--- config.mk ---
export PLATFORM = ihp-sg13g2
export DESIGN_NAME = multicycle_ctrl_flat
export DESIGN_NICKNAME = d
export VERILOG_FILES = /design/src/rtl/multicycle_ctrl_if.sv /design/src/rtl/multicycle_ctrl.sv /design/src/flat_wrapper.sv
export SDC_FILE = /design/constraint.sdc
export NUM_CORES = 1
export LEC_CHECK = 0
export ABC_CLOCK_PERIOD_IN_PS = 2300
export BUFFER_PORTS_ARGS = -buffer_cell sg13g2_buf_4
export CAP_MARGIN = 20
export CORE_AREA = 22 22 108 111
export CTS_CLUSTER_SIZE = 6
export DETAILED_ROUTE_END_ITERATION = 12
export DIE_AREA = 0 0 130 133
export PLACE_DENSITY = 0.82
export REMOVE_ABC_BUFFERS = 1
export SLEW_MARGIN = 25
export SYNTH_ARGS = -nofsm -noshare
export SYNTH_HDL_FRONTEND = slang
export SYNTH_SLANG_ARGS = --single-unit
--- constraint.sdc ---
create_clock -name clk -period 2.3 [get_ports clk]
set_input_delay 0.46 -clock clk [delete_from_list [all_inputs] [get_ports clk]]
set_output_delay 0.46 -clock clk [all_outputs]
set_load 0.01 [all_outputs]
--- src/rtl/multicycle_ctrl_if.sv ---
// multicycle_ctrl_if
// Bundles every non-clock, non-reset signal between the multicycle
// controller and the datapath around it.
//   master modport : controller side (samples run/fetch/memory status, drives
//                    phase, IR fields, datapath selects/enables, counters)
//   slave modport  : datapath side (the mirror image)
// Parameters mirror the controller: REG_AW register address width, IMM_W
// immediate width, CNT_W retired-instruction counter width.
interface multicycle_ctrl_if #(
    parameter int REG_AW = 4,
    parameter int IMM_W  = 8,
    parameter int CNT_W  = 16
);
    localparam int INSTR_W = 4 + REG_AW + IMM_W;

    // run request and fetch handshake
    logic                 enable;
    logic [INSTR_W-1:0]   instr;
    logic                 instr_valid;
    logic                 ir_load;
    // datapath status
    logic                 alu_out0;
    logic                 mem_ready;
    // sequencer and IR fields
    logic [4:0]           phase;
    logic [REG_AW-1:0]    reg_a;
    logic [REG_AW-1:0]    reg_b;
    logic [IMM_W-1:0]     imm;
    logic [INSTR_W-5:0]   jump_target;
    // datapath controls
    logic                 reg_r_enable;
    logic                 reg_w_enable;
    logic                 alu_mux;
    logic                 sign_mux;
    logic                 write_data_mux;
    logic                 disp_enable;
    logic                 mem_r_enable;
    logic                 mem_w_enable;
    logic [2:0]           pc_enables;
    logic [3:0]           alu_op;
    // retirement
    logic                 instr_done;
    logic [CNT_W-1:0]     retired_count;

    modport master (
        input  enable, instr, instr_valid, alu_out0, mem_ready,
        output ir_load, phase, reg_a, reg_b, imm, jump_target,
               reg_r_enable, reg_w_enable, alu_mux, sign_mux, write_data_mux,
               disp_enable, mem_r_enable, mem_w_enable, pc_enables, alu_op,
               instr_done, retired_count
    );

    modport slave (
        output enable, instr, instr_valid, alu_out0, mem_ready,
        input  ir_load, phase, reg_a, reg_b, imm, jump_target,
               reg_r_enable, reg_w_enable, alu_mux, sign_mux, write_data_mux,
               disp_enable, mem_r_enable, mem_w_enable, pc_enables, alu_op,
               instr_done, retired_count
    );
endinterface

--- src/rtl/multicycle_ctrl.sv ---
// multicycle_ctrl
// Multicycle control unit for the custom RISC datapath. A one-hot phase
// sequencer (IDLE/FETCH/DECODE/EXEC/MEM/WB) steps each instruction through
// the datapath; an instruction register is loaded through a fetch handshake,
// loads/stores wait on mem_ready, branches use a flag captured from the ALU in
// EXEC, and a wrapping counter tracks retired instructions.
// Ports:
//   clk   : rising-edge clock
//   rst_n : asynchronous active-low reset
//   bus   : multicycle_ctrl_if.master -- all handshake, status and control
//           signals (see interface file)
// Every control output is decoded from the registered phase and IR only,
// except ir_load which also follows instr_valid during FETCH.
module multicycle_ctrl #(
    parameter int REG_AW = 4,
    parameter int IMM_W  = 8,
    parameter int CNT_W  = 16
) (
    input  logic                   clk,
    input  logic                   rst_n,
    multicycle_ctrl_if.master      bus
);
    localparam int INSTR_W = 4 + REG_AW + IMM_W;

    localparam logic [3:0] OP_RTYPE = 4'h0;
    localparam logic [3:0] OP_SRLI  = 4'h8;
    localparam logic [3:0] OP_DISP  = 4'h9;
    localparam logic [3:0] OP_BEQZ  = 4'hA;
    localparam logic [3:0] OP_BLTZ  = 4'hC;
    localparam logic [3:0] OP_LW    = 4'hD;
    localparam logic [3:0] OP_SW    = 4'hE;
    localparam logic [3:0] OP_JUMP  = 4'hF;

    // The state code is the phase output itself, so phase needs no decode.
    typedef enum logic [4:0] {
        S_IDLE   = 5'b00000,
        S_FETCH  = 5'b10000,
        S_DECODE = 5'b01000,
        S_EXEC   = 5'b00100,
        S_MEM    = 5'b00010,
        S_WB     = 5'b00001
    } state_t;

    state_t              state_r;
    state_t              state_next_s;
    logic [INSTR_W-1:0]  ir_r;
    logic                cond_flag_r;
    logic [CNT_W-1:0]    retired_count_r;

    logic [3:0]          opcode_s;
    logic [3:0]          rcode_s;
    logic                is_branch_s;
    logic                is_mem_op_s;

    logic                ir_load_s;
    logic                reg_r_enable_s;
    logic                reg_w_enable_s;
    logic                alu_mux_s;
    logic                sign_mux_s;
    logic                write_data_mux_s;
    logic                disp_enable_s;
    logic                mem_r_enable_s;
    logic                mem_w_enable_s;
    logic [2:0]          pc_enables_s;
    logic [3:0]          alu_op_s;
    logic                instr_done_s;

    // ALU operation for each opcode; R-type passes the rcode field through.
    function automatic logic [3:0] decode_alu_op(input logic [3:0] op,
                                                 input logic [3:0] rcode);
        logic [3:0] res;
        case (op)
            4'h0:    res = rcode;
            4'h1:    res = 4'b0001;
            4'h2:    res = 4'b0000;
            4'h3:    res = 4'b1100;
            4'h4:    res = 4'b1101;
            4'h5:    res = 4'b1110;
            4'h6:    res = 4'b0111;
            4'h7:    res = 4'b0110;
            4'h8:    res = 4'b1001;
            4'h9:    res = 4'b1010;
            4'hA:    res = 4'b0101;
            4'hB:    res = 4'b0100;
            4'hC:    res = 4'b1011;
            default: res = 4'b0000;   // lw, sw, jump
        endcase
        return res;
    endfunction

    assign opcode_s    = ir_r[INSTR_W-1 -: 4];
    assign rcode_s     = ir_r[3:0];
    assign is_branch_s = (opcode_s >= OP_BEQZ) && (opcode_s <= OP_BLTZ);
    assign is_mem_op_s = (opcode_s == OP_LW) || (opcode_s == OP_SW);

    // Phase register.
    always_ff @(posedge clk or negedge rst_n) begin
        if (!rst_n) begin
            state_r <= S_IDLE;
        end else begin
            state_r <= state_next_s;
        end
    end

    // Next-phase decode.
    always_comb begin
        state_next_s = state_r;
        case (state_r)
            S_IDLE:   state_next_s = bus.enable ? S_FETCH : S_IDLE;
            S_FETCH:  state_next_s = bus.instr_valid ? S_DECODE : S_FETCH;
            S_DECODE: state_next_s = S_EXEC;
            S_EXEC:   state_next_s = S_MEM;
            // Only loads/stores wait for the memory; everything else passes.
            S_MEM: begin
                if (is_mem_op_s && !bus.mem_ready) begin
                    state_next_s = S_MEM;
                end else begin
                    state_next_s = S_WB;
                end
            end
            S_WB:     state_next_s = bus.enable ? S_FETCH : S_IDLE;
            default:  state_next_s = S_IDLE;
        endcase
    end

    // Instruction register and branch condition flag.
    always_ff @(posedge clk or negedge rst_n) begin
        if (!rst_n) begin
            ir_r        <= '0;
            cond_flag_r <= 1'b0;
        end else begin
            if (state_r == S_FETCH && bus.instr_valid) begin
                ir_r <= bus.instr;
            end
            if (state_r == S_EXEC) begin
                cond_flag_r <= bus.alu_out0;
            end
        end
    end

    // Retired-instruction counter. It steps on the edge that enters WB so the
    // new count is already visible alongside instr_done; an instruction
    // aborted by reset before WB is never counted.
    always_ff @(posedge clk or negedge rst_n) begin
        if (!rst_n) begin
            retired_count_r <= '0;
        end else if (state_r == S_MEM && state_next_s == S_WB) begin
            retired_count_r <= retired_count_r + {{(CNT_W-1){1'b0}}, 1'b1};
        end else begin
            retired_count_r <= retired_count_r;
        end
    end

    // Control outputs from phase and IR.
    always_comb begin
        ir_load_s        = 1'b0;
        reg_r_enable_s   = 1'b0;
        reg_w_enable_s   = 1'b0;
        alu_mux_s        = 1'b0;
        sign_mux_s       = 1'b0;
        write_data_mux_s = 1'b0;
        disp_enable_s    = 1'b0;
        mem_r_enable_s   = 1'b0;
        mem_w_enable_s   = 1'b0;
        pc_enables_s     = 3'b000;
        alu_op_s         = 4'b0000;
        instr_done_s     = 1'b0;
        // ALU selects are held stable from DECODE through WB.
        if (state_r == S_DECODE || state_r == S_EXEC ||
            state_r == S_MEM    || state_r == S_WB) begin
            alu_op_s   = decode_alu_op(opcode_s, rcode_s);
            alu_mux_s  = (opcode_s >= 4'h1) && (opcode_s <= OP_BLTZ);
            sign_mux_s = !is_branch_s;
        end else begin
            alu_op_s   = 4'b0000;
            alu_mux_s  = 1'b0;
            sign_mux_s = 1'b0;
        end
        case (state_r)
            S_IDLE: begin
                ir_load_s = 1'b0;
            end
            S_FETCH: begin
                ir_load_s = bus.instr_valid;
            end
            S_DECODE: begin
                reg_r_enable_s = (opcode_s != OP_JUMP);
            end
            S_EXEC: begin
                ir_load_s = 1'b0;
            end
            S_MEM: begin
                mem_r_enable_s = (opcode_s == OP_LW);
                mem_w_enable_s = (opcode_s == OP_SW);
            end
            S_WB: begin
                instr_done_s     = 1'b1;
                reg_w_enable_s   = (opcode_s <= OP_SRLI) || (opcode_s == OP_LW);
                write_data_mux_s = (opcode_s == OP_LW);
                disp_enable_s    = (opcode_s == OP_DISP);
                if (is_branch_s) begin
                    pc_enables_s = cond_flag_r ? 3'b100 : 3'b010;
                end else if (opcode_s == OP_JUMP) begin
                    pc_enables_s = 3'b001;
                end else begin
                    pc_enables_s = 3'b010;
                end
            end
            default: begin
                ir_load_s = 1'b0;
            end
        endcase
    end

    assign bus.phase          = state_r;
    assign bus.ir_load        = ir_load_s;
    assign bus.reg_a          = ir_r[INSTR_W-5 -: REG_AW];
    assign bus.reg_b          = ir_r[INSTR_W-5-REG_AW -: REG_AW];
    assign bus.imm            = ir_r[IMM_W-1:0];
    assign bus.jump_target    = ir_r[INSTR_W-5:0];
    assign bus.reg_r_enable   = reg_r_enable_s;
    assign bus.reg_w_enable   = reg_w_enable_s;
    assign bus.alu_mux        = alu_mux_s;
    assign bus.sign_mux       = sign_mux_s;
    assign bus.write_data_mux = write_data_mux_s;
    assign bus.disp_enable    = disp_enable_s;
    assign bus.mem_r_enable   = mem_r_enable_s;
    assign bus.mem_w_enable   = mem_w_enable_s;
    assign bus.pc_enables     = pc_enables_s;
    assign bus.alu_op         = alu_op_s;
    assign bus.instr_done     = instr_done_s;
    assign bus.retired_count  = retired_count_r;

    // The opcode class constant is kept for readability of the decode table.
    logic unused_rtype_s;
    assign unused_rtype_s = (OP_RTYPE == 4'h0);

endmodule

--- src/flat_wrapper.sv ---
// flat-port wrapper written by rule: the top's interface ports become plain ports
module multicycle_ctrl_flat 
#(
    parameter int REG_AW = 4,
    parameter int IMM_W  = 8,
    parameter int CNT_W  = 16
)
  (clk, rst_n, bus_enable, bus_instr, bus_instr_valid, bus_alu_out0, bus_mem_ready, bus_ir_load, bus_phase, bus_reg_a, bus_reg_b, bus_imm, bus_jump_target, bus_reg_r_enable, bus_reg_w_enable, bus_alu_mux, bus_sign_mux, bus_write_data_mux, bus_disp_enable, bus_mem_r_enable, bus_mem_w_enable, bus_pc_enables, bus_alu_op, bus_instr_done, bus_retired_count);
  multicycle_ctrl_if #(.REG_AW(REG_AW), .IMM_W(IMM_W), .CNT_W(CNT_W)) bus_i ();
  input  logic clk;
  input  logic rst_n;
  input wire logic [$bits(bus_i.enable)-1:0] bus_enable;
  input wire logic [$bits(bus_i.instr)-1:0] bus_instr;
  input wire logic [$bits(bus_i.instr_valid)-1:0] bus_instr_valid;
  input wire logic [$bits(bus_i.alu_out0)-1:0] bus_alu_out0;
  input wire logic [$bits(bus_i.mem_ready)-1:0] bus_mem_ready;
  output wire logic [$bits(bus_i.ir_load)-1:0] bus_ir_load;
  output wire logic [$bits(bus_i.phase)-1:0] bus_phase;
  output wire logic [$bits(bus_i.reg_a)-1:0] bus_reg_a;
  output wire logic [$bits(bus_i.reg_b)-1:0] bus_reg_b;
  output wire logic [$bits(bus_i.imm)-1:0] bus_imm;
  output wire logic [$bits(bus_i.jump_target)-1:0] bus_jump_target;
  output wire logic [$bits(bus_i.reg_r_enable)-1:0] bus_reg_r_enable;
  output wire logic [$bits(bus_i.reg_w_enable)-1:0] bus_reg_w_enable;
  output wire logic [$bits(bus_i.alu_mux)-1:0] bus_alu_mux;
  output wire logic [$bits(bus_i.sign_mux)-1:0] bus_sign_mux;
  output wire logic [$bits(bus_i.write_data_mux)-1:0] bus_write_data_mux;
  output wire logic [$bits(bus_i.disp_enable)-1:0] bus_disp_enable;
  output wire logic [$bits(bus_i.mem_r_enable)-1:0] bus_mem_r_enable;
  output wire logic [$bits(bus_i.mem_w_enable)-1:0] bus_mem_w_enable;
  output wire logic [$bits(bus_i.pc_enables)-1:0] bus_pc_enables;
  output wire logic [$bits(bus_i.alu_op)-1:0] bus_alu_op;
  output wire logic [$bits(bus_i.instr_done)-1:0] bus_instr_done;
  output wire logic [$bits(bus_i.retired_count)-1:0] bus_retired_count;
  assign bus_i.enable = bus_enable;
  assign bus_i.instr = bus_instr;
  assign bus_i.instr_valid = bus_instr_valid;
  assign bus_i.alu_out0 = bus_alu_out0;
  assign bus_i.mem_ready = bus_mem_ready;
  assign bus_ir_load = bus_i.ir_load;
  assign bus_phase = bus_i.phase;
  assign bus_reg_a = bus_i.reg_a;
  assign bus_reg_b = bus_i.reg_b;
  assign bus_imm = bus_i.imm;
  assign bus_jump_target = bus_i.jump_target;
  assign bus_reg_r_enable = bus_i.reg_r_enable;
  assign bus_reg_w_enable = bus_i.reg_w_enable;
  assign bus_alu_mux = bus_i.alu_mux;
  assign bus_sign_mux = bus_i.sign_mux;
  assign bus_write_data_mux = bus_i.write_data_mux;
  assign bus_disp_enable = bus_i.disp_enable;
  assign bus_mem_r_enable = bus_i.mem_r_enable;
  assign bus_mem_w_enable = bus_i.mem_w_enable;
  assign bus_pc_enables = bus_i.pc_enables;
  assign bus_alu_op = bus_i.alu_op;
  assign bus_instr_done = bus_i.instr_done;
  assign bus_retired_count = bus_i.retired_count;
  multicycle_ctrl #(.REG_AW(REG_AW), .IMM_W(IMM_W), .CNT_W(CNT_W)) u_core (.clk(clk), .rst_n(rst_n), .bus(bus_i));
endmodule
# Yosys cells after proc, flatten, opt, wreduce, memory -nomap -nowiden
# Index checks and enable logic that the tools add are counted.
classes:
  addsub: 1
  n_mul: 0
  n_div: 0
  order_cmp: 4
  n_eq_ne: 21
  shift: 0
  n_mux: 20
  bitwise_logic: 0
  reduce_logical: 15
ops:
  columns: ["op", "n"]
  rows:
  - ["4-bit one-hot mux with 12 select lines", 1]
  - ["4-bit == test (second input constant)", 8]
  - ["5-bit one-hot mux with 5 select lines", 1]
  - ["16-bit by 1-bit adder with 16-bit output (second input constant)", 1]
  - ["4-bit by 3-bit == test with 1-bit output (second input constant)", 4]
  - ["5-bit by 1-bit == test with 1-bit output (second input constant)", 2]
  - ["1-bit 2-to-1 mux", 10]
  - ["5-bit 2-to-1 mux", 2]
  - ["3-bit 2-to-1 mux", 3]
  - ["4-bit <= comparator (second input constant)", 2]
  - ["5-bit by 2-bit == test with 1-bit output (second input constant)", 1]
  - ["5-bit by 3-bit == test with 1-bit output (second input constant)", 1]
  - ["5-bit by 4-bit == test with 1-bit output (second input constant)", 1]
  - ["5-bit == test (second input constant)", 1]
  - ["1-bit logical AND", 5]
  - ["5-bit zero test", 1]
  - ["1-bit logical OR", 5]
  - ["4-bit by 1-bit == test with 1-bit output (second input constant)", 1]
  - ["4-bit by 2-bit == test with 1-bit output (second input constant)", 1]
  - ["4-bit by 1-bit greater-or-equal comparator with 1-bit output (second input constant)", 1]
  - ["4-bit greater-or-equal comparator (second input constant)", 1]
  - ["4-bit zero test", 1]
  - ["2-bit 2-to-1 mux", 2]
  - ["4-bit 2-to-1 mux", 1]
  - ["other kinds (3)", 4]
totals:
  regBits: 38
  latchBits: 0
  mem_bits_rw: 0
  romBits: 0
  elab_cells: 65
  n_memories: 0

# Logic depth before layout (Yosys ltp)
# Gate-level depths: netlist of the first run.
logic_depth:
  ltp_word: 7
  ltp_mapped: 6
  depth_no_buf: 5

# Least setup slack after synthesis of the first run
# No wires, ideal clock.
synth_path:
  kind: "input to output"
  start: "input port bus_instr_valid"
  end: "output port bus_ir_load"
  arrival_time_ns: 0.864
  required_time_ns: 1.840
  slack_ns: 0.976
  path_stages: 4
  path_cell_list: "nand4_1 -> buf_2 -> buf_4 -> inv_1"
synth_between:
  elab_chain_len: 1
synth_rtl:
  columns: ["element", "line", "text"]
  rows:
  - ["from (decl)", "flat_wrapper.sv:14", "input wire logic [$bits(bus_i.instr_valid)-1:0] bus_instr_valid;"]
  - ["1-bit 2-to-1 mux", "multicycle_ctrl.sv:179", "case (state_r)"]
  - ["to (decl)", "flat_wrapper.sv:17", "output wire logic [$bits(bus_i.ir_load)-1:0] bus_ir_load;"]
# No other way between the ends.

# Worst setup path in the final report of the first run
layout_path:
  start: "register u_core.ir_r[15]"
  end: "output port bus_alu_op[2]"
layout_between:
  elab_chain_len: 3
  elab_cells_between_ends: 14
layout_rtl:
  columns: ["element", "line", "text"]
  rows:
  - ["from (decl)", "multicycle_ctrl.sv:46", "logic [INSTR_W-1:0] ir_r;"]
  - ["from (signal assigned)", "multicycle_ctrl.sv:133", "ir_r <= bus.instr;"]
  - ["4-bit == test, or another cell as far along", "multicycle_ctrl.sv:72", "case (op)"]
  - ["4-bit one-hot mux with 12 select lines (*)", "multicycle_ctrl.sv:72", null]
  - ["4-bit 2-to-1 mux (*)", "multicycle_ctrl.sv:169", "if (state_r == S_DECODE || state_r == S_EXEC ||"]
  - ["to (decl)", "flat_wrapper.sv:32", "output wire logic [$bits(bus_i.alu_op)-1:0] bus_alu_op;"]
# Mark *: on every way between the ends. The rest lies on a longest branch, timed or not.

==> results of run 1 <==
-- placed cells by master (no fill, tap or decap) --
master / n
o21ai_1: 9
a22oi_1: 2
and2_2: 1
a221oi_1: 1
nor2b_1: 11
nor4_1: 8
a21oi_1: 6
nor3_1: 12
buf_4: 96
or2_1: 1
buf_1: 18
and4_1: 1
nand2_2: 1
xor2_1: 15
nor2_1: 10
nor4_2: 1
xnor2_1: 4
nor2_2: 2
inv_1: 11
dfrbpq_1: 38
nand2_1: 12
mux2_1: 18
nand4_1: 5
nand2b_1: 1
nor3_2: 1
and2_1: 6
nand3_1: 8
a21o_1: 2
and3_2: 1
-- worst paths after layout --
kind                       cells past startpoint                                        to
max                                            7                             bus_alu_op[2]
min                                            1  u_core.bus.retired_count[15]$_DFFE_PN0P_
max reg2reg                                    7  u_core.bus.retired_count[11]$_DFFE_PN0P_
min reg2reg                                    1  u_core.bus.retired_count[15]$_DFFE_PN0P_
max in group asynchronous                      3                u_core.ir_r[0]$_DFFE_PN0P_
min in group asynchronous                      1               u_core.ir_r[10]$_DFFE_PN0P_
-- cell families after synthesis --
family                 count (synthesis)  synth area share [%]
buffers and inverters                 50                  10.6
multiplexers                          18                  8.52
AND/OR/NAND/NOR                       82                  19.9
flip-flops                            38                  48.6
XOR/XNOR                              19                  7.19
AO/OA/AOI/OAI                         20                  5.16
-- registers in the layout, indices dropped and copies added, names as in the netlist --
| register | count |
|---|---|
| u_core.bus.phase | 5 |
| u_core.bus.retired_count | 16 |
| u_core.ir_r | 16 |
| u_core.cond_flag_r | 1 |
-- stage by stage --
| step | util [%] | area [um^2] |
|---|---|---|
| after floorplan | - | 3470 |
| after detailed placement | 65.2 | 4870 |
| final | 67.1 | 5010 |
| after global placement | 65.2 | 4870 |
| after global routing | 67.1 | 5010 |
| after CTS | 67.1 | 5010 |
-- power groups by stage --
stage / combinational (mW) / clock (mW) / sequential (mW)
5_1_grt: 1.29 / 0.328 / 1.41
6_report: 1.19 / 0.294 / 1.38
4_1_cts: 1.20 / 0.303 / 1.39
2_1_floorplan: 0.467 / 0 / 1.46
3_3_place_gp: 1.17 / 0 / 1.39
3_5_place_dp: 1.20 / 0 / 1.40
-- layout make-up --
cell class | instances | area, um^2 | share of cell area [%]
Sequential cell | 38 | 1860 | 37.2
Inverter | 9 | 49.0 | 0.978
Timing Repair Buffer | 105 | 1390 | 27.8
Clock buffer | 9 | 131 | 2.61
Clock inverter | 2 | 10.9 | 0.217
Multi-Input combinational cell | 139 | 1560 | 31.2
-- per-layer routing --
metal,global-route usage [%],part of all wire (%)
Metal5,0,0
Metal4,0,1.6
Metal3,9.34,40
Metal2,18.3,58
==> impl_metrics.py, run 1 <==
metrics = {
    "timing": {
        "finalHoldViolCount": 0,
        "setup_viol": 0,
        "fin_crit_sh_pct": 76.3,
        "holdWs_ns": 0.284,
        "skew_ns": 0.00341,
        "finalSetupTns_ns": 0,
        "rsz0062_at_grt": "false",
        "tightestPinTransition_ns": 0.245,
        "fmax_mhz": 570,
        "slew_viol_final": 0,
        "min_period_ns": 1.76,
        "fin_ws_ns": 0.544,
        "max_slew_margin_pct": 90.2,
        "fanout_violations": 0,
    },
    "drt": {
        "metal2_length_um": 4850,
        "wl_metal4_um": 131,
        "via_count": 1745,
        "wl_per_cell_um": 27.5,
        "dr.pass1.iters": 4,
        "drtAntennaViolNets": 0,
        "first_iter_violations": 61,
        "drt_wl_total_um": 8300,
        "metal3_length_um": 3320,
        "viasPerCell": 5.78,
        "drc": 0,
    },
    "synthesis": {
        "synth-seq-cells": 38,
        "syn-cell-area_mm2": 0.00383,
        "yosysTopAreaCellShare_pct": 48.6,
        "synth_seq_area_share_pct": 48.6,
        "ys_top_cells_by_count": "dfrbpq_1, buf_1, mux2_1",
        "yosysMostFrequentCell": "dfrbpq_1",
        "synth.largest_area_cell": "dfrbpq_1",
        "synthFlopType": "dfrbpq_1",
        "synth.yosys.warnings": 1,
        "synth_area_per_cell_um2": 16.9,
        "synth_area_leaders": "dfrbpq_1, mux2_1, buf_1, xor2_1, nor3_1",
        "syn_inst": 227,
        "synth_cell_types": 31,
    },
    "clock_tree": {
        "clock-root-buffer": "buf_4",
        "postCtsSetupBuffers": 0,
        "ctsHoldBuffers": 0,
        "clkSinkCount": 38,
        "cts_made_buffers": 9,
        "clkTransAtPathRegs_ns": 0.04,
        "cts_tree": "built",
        "cts_max_path_buffers": 2,
        "post_cts_resized": 0,
        "ctsHtreeMaxLevel": 3,
        "clock_latency_ns": 0.22,
    },
    "worst_setup_path": {
        "r2r_start": "u_core.ir_r[15]$_DFFE_PN0P_",
        "worstPathRequired_ns": 1.84,
        "cpPeakStageDelay_ns": 0.25,
        "cp_slowest_cell": "dfrbpq_1",
        "crit_chain": "buf_1 -> buf_1 -> nor2b_1 -> o21ai_1 -> o21ai_1 -> nor2b_1 -> buf_4",
        "cp_data_arrival_time_ns": 1.30,
        "worstSetupStartpointType": "flop",
        "path_max_fanout": 7,
        "critPathLaunch": "u_core.ir_r[15]$_DFFE_PN0P_",
        "end_kind": "output port",
        "cp.buffers_inverters": 3,
        "cp_top_family": "buffers and inverters",
        "r2r_slack_ns": 0.88,
        "crit_type": "reg -> out",
    },
    "cells_and_area": {
        "n_antenna_cell": 0,
        "drive_gt1_share_pct": 34.1,
        "stdcell_count": 302,
        "finalNetCount": 324,
        "syn2layout_area_growth_pct": 30.7,
        "nFillCells": 367,
    },
    "grt": {
        "grt.total_usage_pct": 6.59,
        "grt_pass1_wl_um": 12600,
        "grt_pass1_vias": 1785,
        "grt-ovfl-total": 0,
        "grt_max_degree": 9,
        "antenna_found_initial": 0,
    },
    "power_and_ir_drop": {
        "leakage_nw": 194,
        "p_sw_share_pct": 29.2,
        "clkPwrFrac_pct": 10.3,
        "power_mw": 2.87,
        "cellPowerDensity_mw_per_mm2": 572,
        "max-vdd-ir-drop_uv": 4630,
        "p_switching_uw": 838,
        "combPwrFrac_pct": 41.5,
        "p_int_mw": 2.03,
        "p_seq_share_pct": 48.3,
    },
    "placement": {
        "dp.cells": 291,
        "port_buffers": 87,
        "post-dp-hpwl_um": 6880,
        "dp_worst_setup_slack_ns": 0.761,
        "gp_congestion": 0.550,
    },
    "run_status": {
        "status": "finished, final reports clean",
    },
    "min_path": {
        "hold_class": "reg -> reg",
        "min_from": "u_core.bus.retired_count[15]$_DFFE_PN0P_",
    },
    "floorplanning": {
        "core_area_mm2": 0.00747,
        "die_y_um": 133,
        "row_count": 23,
        "io_pins": 88,
        "die_area_mm2": 0.0173,
        "die_width_um": 130,
        "start_util_pct": 51.3,
        "taps": 0,
    },
    "flow_run": {
        "maxCapViolCount": 0,
    },
}
No activity file was read; power rests on OpenSTA's default activity.
==> run 2: changes to the inputs <==
ABC_CLOCK_PERIOD_IN_PS = 1500   (was 2300)
CORE_AREA = 22 22 115 118   (was 22 22 108 111)
DIE_AREA = 0 0 137 140   (was 0 0 130 133)
PLACE_DENSITY = 0.74   (was 0.82)
clock period = 1.5 ns   (was 2.3 ns; I/O delays follow)
==> run 2 against run 1 <==
Die area is 11% higher. Via count is 2.1% lower. Critical path depth is 2 lower.
==> impl_metrics.py, run 2 (synthesized netlist as in run 1, its figures left out) <==
metrics = {
    "worst_setup_path": {
        "cp_slowest_cell": "dfrbpq_1",
        "cpPeakStageDelay_ns": 0.25,
        "reg2reg_depth": 6,
        "worstPathRequired_ns": 1.20,
        "r2r_start": "u_core.bus.phase[3]$_DFF_PN0_",
        "crit_type": "reg -> out",
        "cp_data_arrival_time_ns": 1.10,
        "r2r_slack_ns": 0.20,
        "worstReg2RegEnd": "u_core.bus.retired_count[3]$_DFFE_PN0P_",
        "end_kind": "output port",
        "crit_chain": "nor2b_1 -> o21ai_1 -> a21o_1 -> a21oi_1 -> buf_4",
        "path_max_fanout": 6,
        "worstSetupStartpointType": "flop",
    },
    "timing": {
        "max_slew_margin_pct": 90.7,
        "rsz0062_at_grt": "false",
        "tightestPinTransition_ns": 0.234,
        "setup_viol": 0,
        "holdWs_ns": 0.266,
        "fin_ws_ns": 0.103,
        "fanout_violations": 0,
        "finalHoldViolCount": 0,
        "min_period_ns": 1.40,
        "finalSetupTns_ns": 0,
        "slew_viol_final": 0,
        "skew_ns": 0.00645,
        "fmax_mhz": 716,
        "fin_crit_sh_pct": 93.2,
    },
    "drt": {
        "via_count": 1709,
        "metal3_length_um": 3250,
        "wl_metal4_um": 10,
        "wl_per_cell_um": 26.4,
        "dr.pass1.iters": 4,
        "viasPerCell": 5.53,
        "drtAntennaViolNets": 0,
        "drt_wl_total_um": 8170,
        "routed.top_layer": "Metal4",
        "drc": 0,
        "first_iter_violations": 95,
        "metal2_length_um": 4910,
    },
    "clock_tree": {
        "cts_max_path_buffers": 2,
        "clkSinkCount": 38,
        "clock-root-buffer": "buf_4",
        "cts_made_buffers": 9,
        "cts_tree": "built",
        "postCtsSetupBuffers": 0,
        "clock_latency_ns": 0.22,
        "ctsHtreeMaxLevel": 3,
        "clkTransAtPathRegs_ns": 0.05,
    },
    "cells_and_area": {
        "syn2layout_area_growth_pct": 32.9,
        "final_common_cell": "buf_4",
        "drive_gt1_share_pct": 36.6,
        "finalNetCount": 331,
        "utilization_pct": 58.2,
        "stdcell_count": 309,
        "final_cell_mix": "buf_4, dfrbpq_1, buf_1",
        "finalInstanceArea_mm2": 0.00510,
        "n_antenna_cell": 0,
    },
    "placement": {
        "dp.cells": 298,
        "post-dp-hpwl_um": 6690,
        "port_buffers": 87,
        "placed_cell_area_mm2": 0.00493,
        "dp_worst_setup_slack_ns": 0.203,
        "gp_congestion": 0.537,
    },
    "floorplanning": {
        "die_width_um": 137,
        "row_count": 25,
        "die_area_mm2": 0.0192,
        "start_util_pct": 43.8,
        "core_area_mm2": 0.00875,
        "io_pins": 88,
        "taps": 0,
        "die_y_um": 140,
    },
    "min_path": {
        "min_to": "u_core.bus.phase[3]$_DFF_PN0_",
        "hold_class": "in -> reg",
        "min_from": "bus_instr_valid",
        "worstHoldPathCells": 3,
    },
    "flow_run": {
        "maxCapViolCount": 0,
    },
    "power_and_ir_drop": {
        "leakage_nw": 266,
        "cellPowerDensity_mw_per_mm2": 867,
        "max-vdd-ir-drop_uv": 5650,
        "power_mw": 4.42,
    },
    "grt": {
        "grt.total_usage_pct": 5.91,
        "grt-ovfl-total": 0,
        "antenna_found_initial": 0,
        "grt_pass1_wl_um": 12500,
        "grt_max_degree": 9,
        "grt_pass1_vias": 1766,
    },
    "run_status": {
        "status": "finished, final reports clean",
    },
}
[run 2: routing by layer]
metal / vias up / GRT usage, %
Metal1: 933 / -
Metal2: 768 / 16.8
Metal3: 8 / 8.08
Metal4: 0 / 0
Metal5: - / 0
[run 2: power breakdown]
part / switching, mW / internal (mW)
Sequential: 0.279 / 1.86
Combinational: 0.766 / 1.06
Clock: 0.231 / 0.224
Total: 1.28 / 3.14
[run 2: how the worst max path moves through the flow]
stage | startpoint | endpoint | slack, ns | cells past startpoint
after CTS | u_core.bus.phase[2]$_DFF_PN0_ | bus_disp_enable | 0.01 | 6
after detailed placement | u_core.ir_r[14]$_DFFE_PN0P_ | u_core.bus.retired_count[5]$_DFFE_PN0P_ | 0.20 | 6
final | u_core.bus.phase[3]$_DFF_PN0_ | bus_sign_mux | 0.10 | 5
after global placement | u_core.bus.phase[4]$_DFF_PN0_ | u_core.bus.retired_count[3]$_DFFE_PN0P_ | 0.25 | 6
after floorplan | u_core.bus.phase[1]$_DFF_PN0_ | bus_ir_load | -0.05 | 3
after global routing | u_core.ir_r[13]$_DFFE_PN0P_ | bus_alu_op[1] | 0.01 | 6
[run 2: what timing repair did]
| item | CTS | global route |
|---|---|---|
| setup endpoints to repair | 1 | 7 |
| resized for setup | 1 | 7 |
| hold buffers | 0 | 0 |
[run 2: critical path: cells and delay by family (launching register included)]
family	cells	cell delay [ns]
flip-flops	1	0.25
AND/OR/NAND/NOR	1	0.15
buffers and inverters	1	0.12
AO/OA/AOI/OAI	3	0.35
[run 2: layout make-up]
class	instances	area [um^2]
flip-flops and latches	38	1870
inverters	9	49.0
multi-input cells	139	1580
repair buffers	112	1460
clock inverters	2	10.9
fillers	476	3660
clock buffers	9	131
